`src/rtl/cylon_gen.sv`:
```
// Parametrised LED pattern generator: bounce, converge, bar-fill and blink modes with a
// carry-driven prescaler. Optional dim trail behind the mode-0 eye under CYLON_GEN_TRAIL_EN.
module cylon_gen #(
  parameter int NLED  = 8,
  parameter int MXPRE = 21,
  parameter int NRATE = 2
) (
  input  logic             clock,
  input  logic             reset,
  input  logic             enable,
  input  logic [1:0]       mode,
  input  logic [NRATE-1:0] rate,
  output logic [NLED-1:0]  q,
  output logic             step,
  output logic             dbg_state_o
);

  localparam int PW = $clog2(NLED);

  typedef enum logic {
    S_INIT = 1'b0,
    S_RUN  = 1'b1
  } state_e;

  state_e           state_q, state_d;
  logic [MXPRE-1:0] pre_q, pre_d;
  logic [MXPRE:0]   pre_sum;
  logic [PW-1:0]    pos_q, pos_d, pos_nxt;
  logic             dir_up_q, dir_up_d, dir_up_nxt;
  logic [1:0]       mode_r_q;
  logic [NLED-1:0]  eye_q, eye_d;
  logic             step_q, step_d;
  logic             tick, mode_chg;

  function automatic logic [NLED-1:0] one_hot(input logic [PW-1:0] p);
    logic [NLED-1:0] r;
    r = '0;
    for (int i = 0; i < NLED; i++) r[i] = (p == PW'(i));
    return r;
  endfunction

  // Pattern shown for a given mode at position p; blink (mode 3) is handled by the caller.
  function automatic logic [NLED-1:0] pattern(input logic [1:0] m, input logic [PW-1:0] p);
    logic [NLED-1:0] r;
    r = '0;
    for (int i = 0; i < NLED; i++) begin
      case (m)
        2'd0:    r[i] = (p == PW'(i));
        2'd1:    r[i] = (p == PW'(i)) || (p == PW'(NLED - 1 - i));
        2'd2:    r[i] = (PW'(i) <= p);
        default: r[i] = 1'b0;
      endcase
    end
    return r;
  endfunction

  // Tick is the carry out of the prescaler add, so every rate value produces one.
  assign pre_sum  = {1'b0, pre_q} + (MXPRE+1)'(rate) + (MXPRE+1)'(1);
  assign tick     = pre_sum[MXPRE] & enable;
  assign mode_chg = (mode != mode_r_q);

  // Position advance for a RUN tick; the direction flips on the tick that lands on an endpoint.
  always_comb begin
    pos_nxt    = pos_q;
    dir_up_nxt = dir_up_q;
    case (mode_r_q)
      2'd0, 2'd1: begin
        if (dir_up_q) begin
          pos_nxt = pos_q + PW'(1);
          if (pos_nxt == ((mode_r_q == 2'd0) ? PW'(NLED - 1) : PW'(NLED / 2 - 1))) dir_up_nxt = 1'b0;
        end else begin
          pos_nxt = pos_q - PW'(1);
          if (pos_nxt == '0) dir_up_nxt = 1'b1;
        end
      end
      2'd2:    pos_nxt = (pos_q == PW'(NLED - 1)) ? '0 : pos_q + PW'(1);
      default: pos_nxt = '0;
    endcase
  end

`ifdef CYLON_GEN_TRAIL_EN
  logic [1:0]      pwm_q;
  logic [NLED-1:0] trail_q, trail_d;
  logic [NLED-1:0] out_q;
`endif

  always_comb begin
    pre_d    = pre_q;
    pos_d    = pos_q;
    dir_up_d = dir_up_q;
    state_d  = state_q;
    eye_d    = eye_q;
    step_d   = 1'b0;
`ifdef CYLON_GEN_TRAIL_EN
    trail_d  = trail_q;
`endif
    if (enable) pre_d = pre_sum[MXPRE-1:0];
    if (mode_chg) begin
      // Mode switch wins over a coincident tick: back to lamp test, wait for a fresh tick.
      pos_d    = '0;
      dir_up_d = 1'b1;
      state_d  = S_INIT;
      eye_d    = {NLED{1'b1}};
`ifdef CYLON_GEN_TRAIL_EN
      trail_d  = '0;
`endif
    end else if (tick) begin
      step_d = 1'b1;
      if (state_q == S_INIT) begin
        state_d  = S_RUN;
        pos_d    = '0;
        dir_up_d = 1'b1;
        eye_d    = (mode_r_q == 2'd3) ? '0 : pattern(mode_r_q, '0);
`ifdef CYLON_GEN_TRAIL_EN
        trail_d  = '0;
`endif
      end else begin
        pos_d    = pos_nxt;
        dir_up_d = dir_up_nxt;
        eye_d    = (mode_r_q == 2'd3) ? ~eye_q : pattern(mode_r_q, pos_nxt);
`ifdef CYLON_GEN_TRAIL_EN
        trail_d  = (mode_r_q == 2'd0) ? one_hot(pos_q) : '0;
`endif
      end
    end
  end

  always_ff @(posedge clock) begin
    if (reset) begin
      pre_q    <= '0;
      pos_q    <= '0;
      dir_up_q <= 1'b1;
      state_q  <= S_INIT;
      mode_r_q <= 2'd0;
      eye_q    <= {NLED{1'b1}};
      step_q   <= 1'b0;
    end else begin
      pre_q    <= pre_d;
      pos_q    <= pos_d;
      dir_up_q <= dir_up_d;
      state_q  <= state_d;
      mode_r_q <= mode;
      eye_q    <= eye_d;
      step_q   <= step_d;
    end
  end

`ifdef CYLON_GEN_TRAIL_EN
  // Trail bit is lit only on pwm phase 0, giving a quarter-brightness afterglow.
  always_ff @(posedge clock) begin
    if (reset) begin
      pwm_q   <= 2'd0;
      trail_q <= '0;
      out_q   <= {NLED{1'b1}};
    end else begin
      pwm_q   <= pwm_q + 2'd1;
      trail_q <= trail_d;
      out_q   <= eye_d | (trail_d & {NLED{pwm_q == 2'd0}});
    end
  end
  assign q = out_q;
`else
  assign q = eye_q;
`endif

  assign step        = step_q;
  assign dbg_state_o = state_q;

endmodule
```
`config.mk`:
```
export PLATFORM = ihp-sg13g2
export DESIGN_NAME = cylon_gen
export DESIGN_NICKNAME = d
export VERILOG_FILES = /design/src/rtl/cylon_gen.sv
export SDC_FILE = /design/constraint.sdc
export NUM_CORES = 1
export LEC_CHECK = 0
export BUFFER_PORTS_ARGS = -buffer_cell sg13g2_buf_2
export CAP_MARGIN = 20
export CELL_PAD_IN_SITES_DETAIL_PLACEMENT = 0
export CELL_PAD_IN_SITES_GLOBAL_PLACEMENT = 1
export CORE_MARGIN = 22
export CORE_UTILIZATION = 30
export DETAILED_ROUTE_END_ITERATION = 8
export GPL_TIMING_DRIVEN = 0
export PLACE_DENSITY = 0.53
export SLEW_MARGIN = 10
export SYNTH_ARGS = -nofsm -noshare
export SYNTH_HDL_FRONTEND = slang
export SYNTH_SLANG_ARGS = --single-unit
```
`constraint.sdc`:
```
create_clock -name clock -period 2.6 [get_ports clock]
set_input_delay 0.39 -clock clock [delete_from_list [all_inputs] [get_ports clock]]
set_output_delay 0.39 -clock clock [all_outputs]
set_load 0.01 [all_outputs]
```
Yosys cells after proc, flatten, opt, wreduce, memory -nomap -nowiden:

Index checks and enable logic that the tools add are counted.

* input bits: 7
* output and inout bits: 10
* register bits after elaboration: 37
* word-level logic and storage cells: 69

* add/subtract/negate cells: 4
* bitwise logic cells: 2
* mux-type cells: 24
* reductions and logical operators: 11
* $lt $le $gt $ge: 7
* equal/unequal tests: 14

Operator list (number)
* two-way mux 8 bit: 3
* one-hot mux 1 bit (3 select lines): 8
* adder 21 x 2 -> 22 bit: 1
* adder 22 x 1 -> 22 bit (second input constant): 1
* equality test 3 bit (second input constant): 5
* <= comparator 3 bit (first input constant): 4
* two-way mux 3 bit: 4
* two-way mux 1 bit: 8
* NOT 8 bit: 1
* equality test 3 x 2 -> 1 bit (second input constant): 2
* <= comparator 2 x 3 -> 1 bit (first input constant): 2
* logical NOT 3 bit: 2
* one-hot mux 3 bit (2 select lines): 1
* equality test 2 bit (second input constant): 2
* logical OR 1 bit: 4
* OR reduction 2 bit: 2
* adder 3 x 1 -> 3 bit (second input constant): 1
* equality test 3 x 1 -> 1 bit (second input constant): 1
* equality test 3 bit: 1
* <= comparator 1 x 3 -> 1 bit (first input constant): 1
* OR reduction 3 bit: 1
* subtractor 3 x 1 -> 3 bit (second input constant): 1
* equality test 2 x 1 -> 1 bit (second input constant): 1
* logical NOT 2 bit: 1
* 4 further kinds: 4

Logic depth before layout (Yosys ltp):

Gate-level depths: netlist of run 1.

* depth in word-level cells: 8
* depth in mapped cells: 8
* mapped depth without buffers: 5

Worst setup path before layout of run 1:

No wires, ideal clock.

* path kind: input to register
* start point: in enable
* end point: reg eye_q[2], in the netlist q[2]
* library setup time: 0.129 ns
* arrival: 1.110 ns
* required time: 2.471 ns
* path slack: 1.361 ns
* stages on the path: 7
* buffers on the path: 3
* cell sequence: buf_1 -> and3_1 -> nand4_1 -> buf_4 -> or2_1 -> buf_4 -> o21ai_1

* word-level cells in the longest chain between the ends: 1

RTL lines
* from (decl): line 10 `input logic enable,`
* AND 1 bit: line 59 `assign tick = pre_sum[MXPRE] & enable;`
* to (signal assigned): line 135 `eye_q <= {NLED{1'b1}};`
* to (signal assigned): line 143 `eye_q <= eye_d;`
* to (decl): line 31 `logic [NLED-1:0] eye_q, eye_d;`

No other way between the ends.
A chain may end at the register's enable or synchronous reset.

Worst setup path in the final report of run 1:

* start point: reg pre_q[2]
* end point: reg eye_q[7], in the netlist q[7]

* word-level cells in the longest chain between the ends: 3

RTL lines
* from (decl): line 26 `logic [MXPRE-1:0] pre_q, pre_d;`
* from (signal assigned): line 138 `pre_q <= pre_d;`
* adder 21 x 2 -> 22 bit: line 58 `assign pre_sum = {1'b0, pre_q} + (MXPRE+1)'(rate) + (MXPRE+1)'(1);`
* adder 22 x 1 -> 22 bit: line 58
* AND 1 bit: line 59

No other way between the ends.

==> results of run 1 <==
-- area by class of cell --
cell class	count	area [um2]	share of cell area
multi-input combinational	211	2130	0.442
sequential	37	1810	0.376
tie	37	269	0.0557
timing repair buffer	30	243	0.0504
buffer	22	183	0.0380
clock buffer	9	131	0.0271
inverter	7	38.1	0.00790
clock inverter	3	16.3	0.00338
-- worst max-delay path: cells and delay by family (launching register included) --
kind	cells	cell delay (ps)
AOI/OAI and AO/OA	1	80
buffers and inverters	2	310
and+or+nand+nor	4	770
DFF	1	220
-- cells by family after synthesis --
logic type	after synthesis	share of synthesized area
simple gates	128	0.287
compound gates	58	0.136
flops	37	0.434
buf+inv	29	0.0530
xor+xnor	23	0.0800
mux	2	0.00870
other cells	1	0.00174
-- synth_stat cells --
cell type / number
nor4_1: 5
buf_4: 3
nand2b_1: 12
a21oi_1: 22
and3_2: 2
mux2_1: 2
nand4_1: 12
o21ai_1: 24
nand3_1: 8
or3_1: 7
xor2_1: 13
or2_1: 5
a21o_1: 4
xnor2_1: 10
nor2_2: 1
a221oi_1: 3
tiehi: 1
nand3b_1: 2
nor2b_1: 8
buf_2: 1
and3_1: 6
nor3_1: 8
nor2_1: 30
buf_1: 18
and2_1: 7
and4_1: 3
dfrbpq_1: 37
nand2_1: 12
inv_1: 7
a22oi_1: 5
-- sequential cells by signal (all words and copies together), names as in the netlist --
| signal | cells |
|---|---|
| pos_q | 3 |
| q | 8 |
| mode_r_q | 2 |
| dir_up_q | 1 |
| dbg_state_o | 1 |
| step | 1 |
| pre_q | 21 |
-- power by group --
part / internal (mW) / total, mW / switching (mW)
logic: 0.0212 / 0.0631 / 0.0419
registers: 0.756 / 0.759 / 0.00321
clock network: 0.131 / 0.284 / 0.153
total: 0.908 / 1.11 / 0.198
-- stage by stage --
stage | cells | hold slack, ps | instance area, um2 | setup WS [ps] | util
CTS | 356 | 314 | 4820 | 1080 | 0.350
global placement | 328 | 306 | 4560 | 1150 | 0.331
global route | 356 | 311 | 4820 | 990 | 0.350
detailed placement | 344 | 314 | 4680 | 1000 | 0.339
floorplan | 314 | 288 | 4430 | 1360 | -
finish | 356 | 324 | 4820 | 1100 | 0.350
-- worst max path at each step --
stage / to / cells past startpoint
2_1_floorplan: q[2] / 7
3_3_place_gp: pre_q[14] / 8
3_5_place_dp: pos_q[2] / 8
4_1_cts: q[7] / 7
5_1_grt: q[7] / 7
6_report: q[7] / 7
-- metal layers --
| metal | vias up | track usage | part of all wire | routed length, um |
|---|---|---|---|---|
| Metal4 | 5 | 0 | 0.024 | 212 |
| Metal3 | 43 | 0.0822 | 0.48 | 4190 |
| Metal5 | - | 0 | 0.0032 | 28 |
| Metal2 | 920 | 0.109 | 0.49 | 4260 |
| Metal1 | 1112 | - | - | - |
==> flow_summary.yaml, run 1 <==
placed_design:
  dp_hpwl_mm: 6.57
  io_buffers: 14
  gp_congestion: 0.473
route:
  first_pass_iters: 6
  wirelength_mm: 8.69
  routedWlPerCell_um: 24.4
  num_vias: 2080
  drcViolationCount: 0
  vias_per_cell: 5.84
  ant_nets: 0
  drtIter0Drc: 101
timing:
  tns_ps: 0
  layout_min_cycle_time_ps: 1500
  drv_fanout: 0
  fin_crit_sh: 0.578
  drv_slew: 0
  max_freq_ghz: 0.665
  slew_headroom: 0.896
  setup_violations: 0
  finClkSkew_ps: 14.0
  worst_slew_pin_slew_ps: 262
  rsz0062_at_grt: "false"
  hold_viol: 0
power:
  power_mw: 1.11
  p_leak_nw: 568
  p_per_area_nw_per_um2: 229
  irDropWorstVdd_v: 0.00307
cells_and_area:
  final.fill_count: 937
  layout.nets: 362
  antenna_cells: 0
  final_cell_mix: "dfrbpq_1, tiehi, buf_1, nor2_1, o21ai_1"
  drive_gt1_frac: 0.0843
  syn_to_final_growth_pct: 15.6
worst_hold_path:
  hold_depth: 2
  min-delay-start: "pre_q[8]"
  holdPathEnd: "pre_q[8]"
  hp-class: "reg2reg"
setup_path:
  critPathArrivalTime_ps: 1610
  start_kind: "register"
  critPathLaunch: "pre_q[2]"
  crit_path_end_kind: "register"
  critPathMaxStageDelay_ps: 230
  path_cells: "and3_2, and4_1, nand4_1, buf_4, buf_1, nor3_1, o21ai_1"
  cp_max_fo: 8
  critical_path_class: "reg2reg"
  reg2reg_setup_slack_ps: 1100
  r2r_cells: 7
  slowest_stage: "and4_1"
  critPathRequiredTime_ps: 2710
  reg2reg_from: "pre_q[2]"
  reg2reg_to: "q[7]"
global_routing:
  grt-ovfl-total: 0
  grt_pass1_wl_mm: 13.8
  grt_pass1_vias: 2244
  grt_max_degree: 9
  track_usage: 0.0471
  antenna_found_initial: 0
clock_tree:
  cts_made_buffers: 9
  clk_pin_slew_ps: 40
  cts_resized: 0
  clk_path_buf_depth: 2
  insertion_delay_ps: 230
  cts_setup_buffers: 0
  cts_sinks: 37
  hold_buffers: 0
  cts_tree: "built"
  htree_levels: 3
  cts-root-buf: "buf_4"
yosys:
  synth.top_cell.area_share: 0.434
  synthCells: 278
  synthesis.area_um2: 4170
  yosys_warnings: 1
  synth_area_leaders: "dfrbpq_1, nor2_1, o21ai_1"
  avgSynthCellArea_um2: 15.0
  synth_cell_types: 30
  yosys.area.top_type: "dfrbpq_1"
  ys_ff_latch: 37
  seq_area_frac_synth: 0.434
run:
  max_cap_viol_count: 0
floorplanning:
  die-width_um: 162
  start_util: 0.303
  die_area_um2: 26200
  core_um2: 13800
  die_h_um: 162
  taps: 0
  num_rows: 31
  top_level_ports: 17
run_status:
  outcome: "complete, no violations"
Power figures use the tool's default switching activity.
==> run 2: changes to the inputs <==
--- a/config.mk
+++ b/config.mk
@@ -5,6 +5,7 @@
 export SDC_FILE = /design/constraint.sdc
 export NUM_CORES = 1
 export LEC_CHECK = 0
+export ABC_AREA = 1
 export BUFFER_PORTS_ARGS = -buffer_cell sg13g2_buf_2
 export CAP_MARGIN = 20
 export CELL_PAD_IN_SITES_DETAIL_PLACEMENT = 0
@@ -13,7 +14,7 @@
 export CORE_UTILIZATION = 30
 export DETAILED_ROUTE_END_ITERATION = 8
 export GPL_TIMING_DRIVEN = 0
-export PLACE_DENSITY = 0.53
+export PLACE_DENSITY = 0.56
 export SLEW_MARGIN = 10
 export SYNTH_ARGS = -nofsm -noshare
 export SYNTH_HDL_FRONTEND = slang
==> constraint.sdc (replaced) <==
create_clock -name clock -period 1.2 [get_ports clock]
set_input_delay 0.18 -clock clock [delete_from_list [all_inputs] [get_ports clock]]
set_output_delay 0.18 -clock clock [all_outputs]
set_load 0.01 [all_outputs]
==> run 2 against run 1 <==
  * The run now ends with negative setup slack unresolved
  * Largest power group unchanged
  * First-iteration DRC count is 43% lower
  * Synthesized area is 6.5% lower
  * Combinational power is 100% higher
  * Final cell count is 14% higher
  * Design area is 8.7% higher
  * Critical path type unchanged
  * Non-clock buffer count is 26 higher
==> flow_summary.yaml, run 2 <==
setup_path:
  critPathArrivalTime_ps: 1620
  start_kind: "register"
  critPathLaunch: "pre_q[4]"
  crit_path_end_kind: "register"
  critPathRequiredTime_ps: 1320
  critical_path_class: "reg2reg"
  reg2reg_from: "pre_q[4]"
  cp_max_fo: 8
power:
  power_mw: 2.41
  irDropWorstVdd_v: 0.00395
  pwr-share-clk: 0.264
  pwr-share-seq: 0.683
  power.internal_mw: 2.01
  p_per_area_nw_per_um2: 459
  power.switching_mw: 0.403
  swShare: 0.167
  combPwrFrac: 0.053
  p_leak_nw: 469
cells_and_area:
  drive_gt1_frac: 0.286
  regMostFlops: "pre_q"
  largest_reg_flops: 21
  antenna_cells: 0
  syn_to_final_growth_pct: 34.5
  final_cell_mix: "buf_1, tiehi, inv_1, nor2_1, nand2_1"
  design_area_um2: 5250
  final.fill_count: 817
  layout.nets: 407
  final_cells: 405
  layout_commonest_cell: "buf_1"
timing:
  hold_viol: 0
  whs_ps: 115
  layout_min_cycle_time_ps: 1500
  finClkSkew_ps: 7.44
  slew_headroom: 0.908
  rsz0062_at_grt: "true"
  fin_crit_sh: 1.25
  worst_slew_pin_slew_ps: 230
  drv_slew: 0
  drv_fanout: 0
  setup_violations: 26
  fin_ws_ps: -305
  max_freq_ghz: 0.665
placed_design:
  dp_hpwl_mm: 5.68
  dpl_worst_slack_ps: -828
  placed_cell_area_um2: 4370
  gp_congestion: 0.472
  io_buffers: 16
  dp.cells: 340
worst_hold_path:
  min-delay-start: "mode[1]"
  hp-class: "in2reg"
route:
  drcViolationCount: 0
  routedWlPerCell_um: 19.7
  ant_nets: 0
  drtIter0Drc: 58
  wirelength_mm: 7.99
  wl_metal2_mm: 3.98
  wl_metal3_mm: 3.95
  vias_per_cell: 5.02
  num_vias: 2032
  metal4_length_um: 56
  first_pass_iters: 4
yosys:
  synthTopCellsByCount: "nor2_1, nand2_1, dfrbpq_1"
  yosys_warnings: 1
  synth_area_leaders: "dfrbpq_1, nor2_1, nand2_1"
  synthesis.area_um2: 3900
  avgSynthCellArea_um2: 13.8
  synthCells: 282
  synth.top_cell.area_share: 0.465
  ys_ff_latch: 37
  yosys.area.top_type: "dfrbpq_1"
  seq_area_frac_synth: 0.465
  synth_flop_cell: "dfrbpq_1"
  yosysMostFrequentCell: "nor2_1"
  synth_cell_types: 28
clock_tree:
  cts_tree: "built"
  cts_sinks: 37
  cts_made_buffers: 9
  htree_levels: 3
  cts-root-buf: "buf_4"
  clk_path_buf_depth: 2
  hold_buffers: 0
  insertion_delay_ps: 230
  clk_pin_slew_ps: 50
floorplanning:
  taps: 0
  num_rows: 29
  start_util: 0.313
  die_area_um2: 25000
  die-width_um: 158
  top_level_ports: 17
  die_h_um: 158
  core_um2: 12500
global_routing:
  grt-ovfl-total: 0
  antenna_found_initial: 0
  grt_pass1_wl_mm: 12.9
  track_usage: 0.0474
  grt_pass1_vias: 2187
  grt_max_degree: 9
run:
  max_cap_viol_count: 0
run_status:
  violations: "negative setup slack"
  outcome: "complete, but fails checks"
-- run 2: kinds of logic after synthesis --
logic type             after synthesis  share of synthesized area
other                                1                    0.00186
AND/OR/NAND/NOR                    156                      0.334
AO/OA/AOI/OAI                       41                      0.104
buffers and inverters               43                     0.0809
flip-flops                          37                      0.465
XOR/XNOR                             4                     0.0149
-- run 2: final timing paths --
check | to | slack, ps | depth (start not counted)
worst max-delay path | q[5] | -300 | 15
worst min-delay path | mode_r_q[1] | 110 | 2
worst max register to register | q[5] | -300 | 15
worst min register to register | pre_q[12] | 310 | 2
-- run 2: layer usage --
layer | part of all wire | GRT usage | up-vias
Metal5 | 0 | 0 | -
Metal4 | 0.0070 | 0 | 0
Metal3 | 0.49 | 0.0853 | 15
Metal2 | 0.50 | 0.106 | 867
Metal1 | - | - | 1150
-- run 2: cell type report --
type,count,area [um2],area share
inverters,36,207,0.0394
multi-input cells,201,1950,0.371
repair buffers,71,695,0.132
flip-flops and latches,37,1830,0.349
plain buffers,7,120,0.0228
tie cells,37,269,0.0512
clock buffers,13,160,0.0304
clock inverters,3,16.3,0.00311
-- run 2: what timing repair did --
item / 4_1_cts / 5_1_grt
pin swaps: 21 / 20
endpoints found under the setup margin: 28 / 31
gates resized for setup: 28 / 47
setup buffers: 52 / 20
-- run 2: stage by stage --
stage                util  setup TNS [ps]
global route        0.421           -9270
finish              0.421           -6070
floorplan               -           -2660
detailed placement  0.351          -13240
CTS                 0.402           -7690
global placement    0.347          -11930
-- run 2: worst max-delay path: stages, from the launching register on --
cell and delay, ps:
dfrbpq_1 210, nand2_1 60, nor2b_1 60, nand2_1 70, nor2_2 70, nand4_1 120
buf_1 110, nor2_2 70, nand2_2 60, nor3_2 100, nand3_1 90, buf_4 110
buf_16 80, buf_16 70, a21oi_2 60, o21ai_1 50
-- run 2: power by group through the flow --
stage          Combinational, mW  Sequential, mW  Clock (mW)
2_1_floorplan             0.0685            1.66           0
3_3_place_gp              0.0976            1.66           0
3_5_place_dp               0.101            1.66           0
4_1_cts                    0.113            1.64       0.669
5_1_grt                    0.146            1.64       0.722
6_report                   0.129            1.65       0.635
==> run 3: changes to the inputs <==
--- a/config.mk
+++ b/config.mk
@@ -8,13 +8,12 @@
 export ABC_AREA = 1
 export BUFFER_PORTS_ARGS = -buffer_cell sg13g2_buf_2
 export CAP_MARGIN = 20
-export CELL_PAD_IN_SITES_DETAIL_PLACEMENT = 0
-export CELL_PAD_IN_SITES_GLOBAL_PLACEMENT = 1
+export CELL_PAD_IN_SITES_DETAIL_PLACEMENT = 2
+export CELL_PAD_IN_SITES_GLOBAL_PLACEMENT = 2
 export CORE_MARGIN = 22
 export CORE_UTILIZATION = 30
 export DETAILED_ROUTE_END_ITERATION = 8
-export GPL_TIMING_DRIVEN = 0
-export PLACE_DENSITY = 0.56
+export PLACE_DENSITY = 0.66
 export SLEW_MARGIN = 10
 export SYNTH_ARGS = -nofsm -noshare
 export SYNTH_HDL_FRONTEND = slang
==> run 3 against run 2 <==
  * Highest routed layer unchanged
  * Combinational power about the same
  * Clock power increased by 0.9%
  * Count of clock-buffer cells in the layout stayed put
  * Sequential share of layout area down 0.37 points
  * The run still ends with negative setup slack unresolved
  * Sequential cell count stayed put
  * Wire length grew 16%
  * Via count grew 4.5%
  * Total power up 0.17%
  * Critical endpoint is now q[1]
  * Design area grew 0.97%
  * Clock skew increased by 0.74 ps
  * Hold slack improved by 8.9 ps
  * Register-to-register slack improved by 40 ps
==> flow_summary.yaml, run 3 (synthesized netlist as in run 2, its figures left out) <==
setup_path:
  critical_path_class: "reg2reg"
  critPathRequiredTime_ps: 1310
  slowest_stage: "dfrbpq_1"
  r2r_cells: 12
  critPathMostFrequentCell: "nand2_2"
  crit_path_end_kind: "register"
  reg2reg_to: "q[1]"
  reg2reg_setup_slack_ps: -260
  critPathMaxStageDelay_ps: 200
  start_kind: "register"
  reg2reg_from: "pre_q[5]"
  path_cells: "nand2_2, nor2b_2, nand2_2, nor2_2, nand4_1, buf_2, nor3_2, nand3_1, nor3_2, nand2_2, nand2b_1, nand2_1"
  path_delay_family: "simple AND/OR/NAND/NOR gates"
  cp_max_fo: 6
  crit_buf_inv: 1
  critPathArrivalTime_ps: 1570
run_status:
  violations: "negative setup slack"
  outcome: "complete, but fails checks"
cells_and_area:
  seqCellArea_um2: 1830
  utilization: 0.425
  antenna_cells: 0
  design_area_um2: 5300
  multiInputGateArea_um2: 1970
  final.fill_count: 900
  largest_reg_flops: 21
  syn_to_final_growth_pct: 35.8
  regMostFlops: "pre_q"
  layout_commonest_cell: "buf_1"
  final_cell_mix: "buf_1, tiehi, inv_1, nand2_1, nor2_1"
  final_cells: 426
  layout.nets: 428
  drive_gt1_frac: 0.261
clock_tree:
  cts_made_buffers: 9
  cts_sinks: 37
  clk_path_buf_depth: 2
  cts-root-buf: "buf_4"
  hold_buffers: 0
  insertion_delay_ps: 230
  clk_pin_slew_ps: 50
  cts_tree: "built"
  htree_levels: 3
floorplanning:
  num_rows: 29
  taps: 0
  die_area_um2: 25000
  start_util: 0.313
  core_um2: 12500
  die_h_um: 158
  top_level_ports: 17
  die-width_um: 158
worst_hold_path:
  holdPathEnd: "mode_r_q[1]"
  hold_depth: 2
  hp-class: "in2reg"
  min-delay-start: "mode[1]"
placed_design:
  dp_hpwl_mm: 7.14
  gp_congestion: 0.472
  io_buffers: 16
  dp.cells: 400
  placed_cell_area_um2: 4780
run:
  max_cap_viol_count: 0
timing:
  rsz0062_at_grt: "true"
  max_freq_ghz: 0.685
  slew_headroom: 0.922
  drv_slew: 0
  hold_viol: 0
  setup_violations: 26
  drv_fanout: 0
  fin_crit_sh: 1.22
  layout_min_cycle_time_ps: 1460
  finClkSkew_ps: 8.18
  fin_ws_ps: -261
  worst_slew_pin_slew_ps: 195
  whs_ps: 123
route:
  drcViolationCount: 0
  first_pass_iters: 4
  ant_nets: 0
  routedWlPerCell_um: 21.8
  drtIter0Drc: 63
  num_vias: 2123
  wirelength_mm: 9.27
  vias_per_cell: 4.98
power:
  p_leak_nw: 452
  p_per_area_nw_per_um2: 456
  irDropWorstVdd_v: 0.00537
global_routing:
  grt_use_metal3: 0.0841
  use_metal4: 0
  grt_pass1_vias: 2408
  grt_max_degree: 9
  grt_most_used_layer: "Metal2"
  metal2_usage: 0.132
  track_usage: 0.0526
  antenna_found_initial: 0
  grt-ovfl-total: 0
  grt_pass1_wl_mm: 14.8
==> run 3: area by class of cell <==
| cell class | instances | area share |
|---|---|---|
| Clock buffer | 13 | 0.0301 |
| Clock inverter | 3 | 0.00308 |
| Timing Repair Buffer | 99 | 0.160 |
| Inverter | 36 | 0.0394 |
| Multi-Input combinational cell | 201 | 0.372 |
| Tie cell | 37 | 0.0507 |
| Sequential cell | 37 | 0.345 |
==> run 3: layer usage <==
layer   routed length, um  vias up
Metal1                  -     1195
Metal4                 38        0
Metal5                  0        -
Metal3               4030       11
Metal2               5200      917
==> run 3: metrics by stage <==
step           setup TNS [ps]  power (mW)  setup WS (ps)
2_1_floorplan           -2660        1.73           -223
3_3_place_gp            -4410        1.78           -248
3_5_place_dp            -4710        1.78           -259
4_1_cts                 -3870        2.43           -255
5_1_grt                 -8070        2.50           -434
6_report                -4140        2.41           -261
==> run 3: worst max path at each step <==
stage          startpoint  endpoint  slack (ps)  cells after the start
6_report         pre_q[5]      q[1]        -260                     12
5_1_grt          pre_q[5]      q[1]        -430                     12
4_1_cts          pre_q[8]      q[1]        -260                     12
3_5_place_dp       enable      q[3]        -260                     14
3_3_place_gp      rate[1]      q[2]        -250                     10
2_1_floorplan    pre_q[0]      q[3]        -220                     11
==> run 3: what timing repair did <==
item                                   in CTS  in global routing
pin swaps                                  12                 21
setup buffers                              11                  5
resized for setup                          26                 41
endpoints found under the hold margin       0                  0
setup endpoints to repair                  26                 31
==> run 3: report_power, final <==
part | switching [mW] | total [mW] | internal (mW)
Combinational | 0.0828 | 0.128 | 0.0456
Sequential | 0.00588 | 1.64 | 1.64
Clock | 0.321 | 0.641 | 0.320
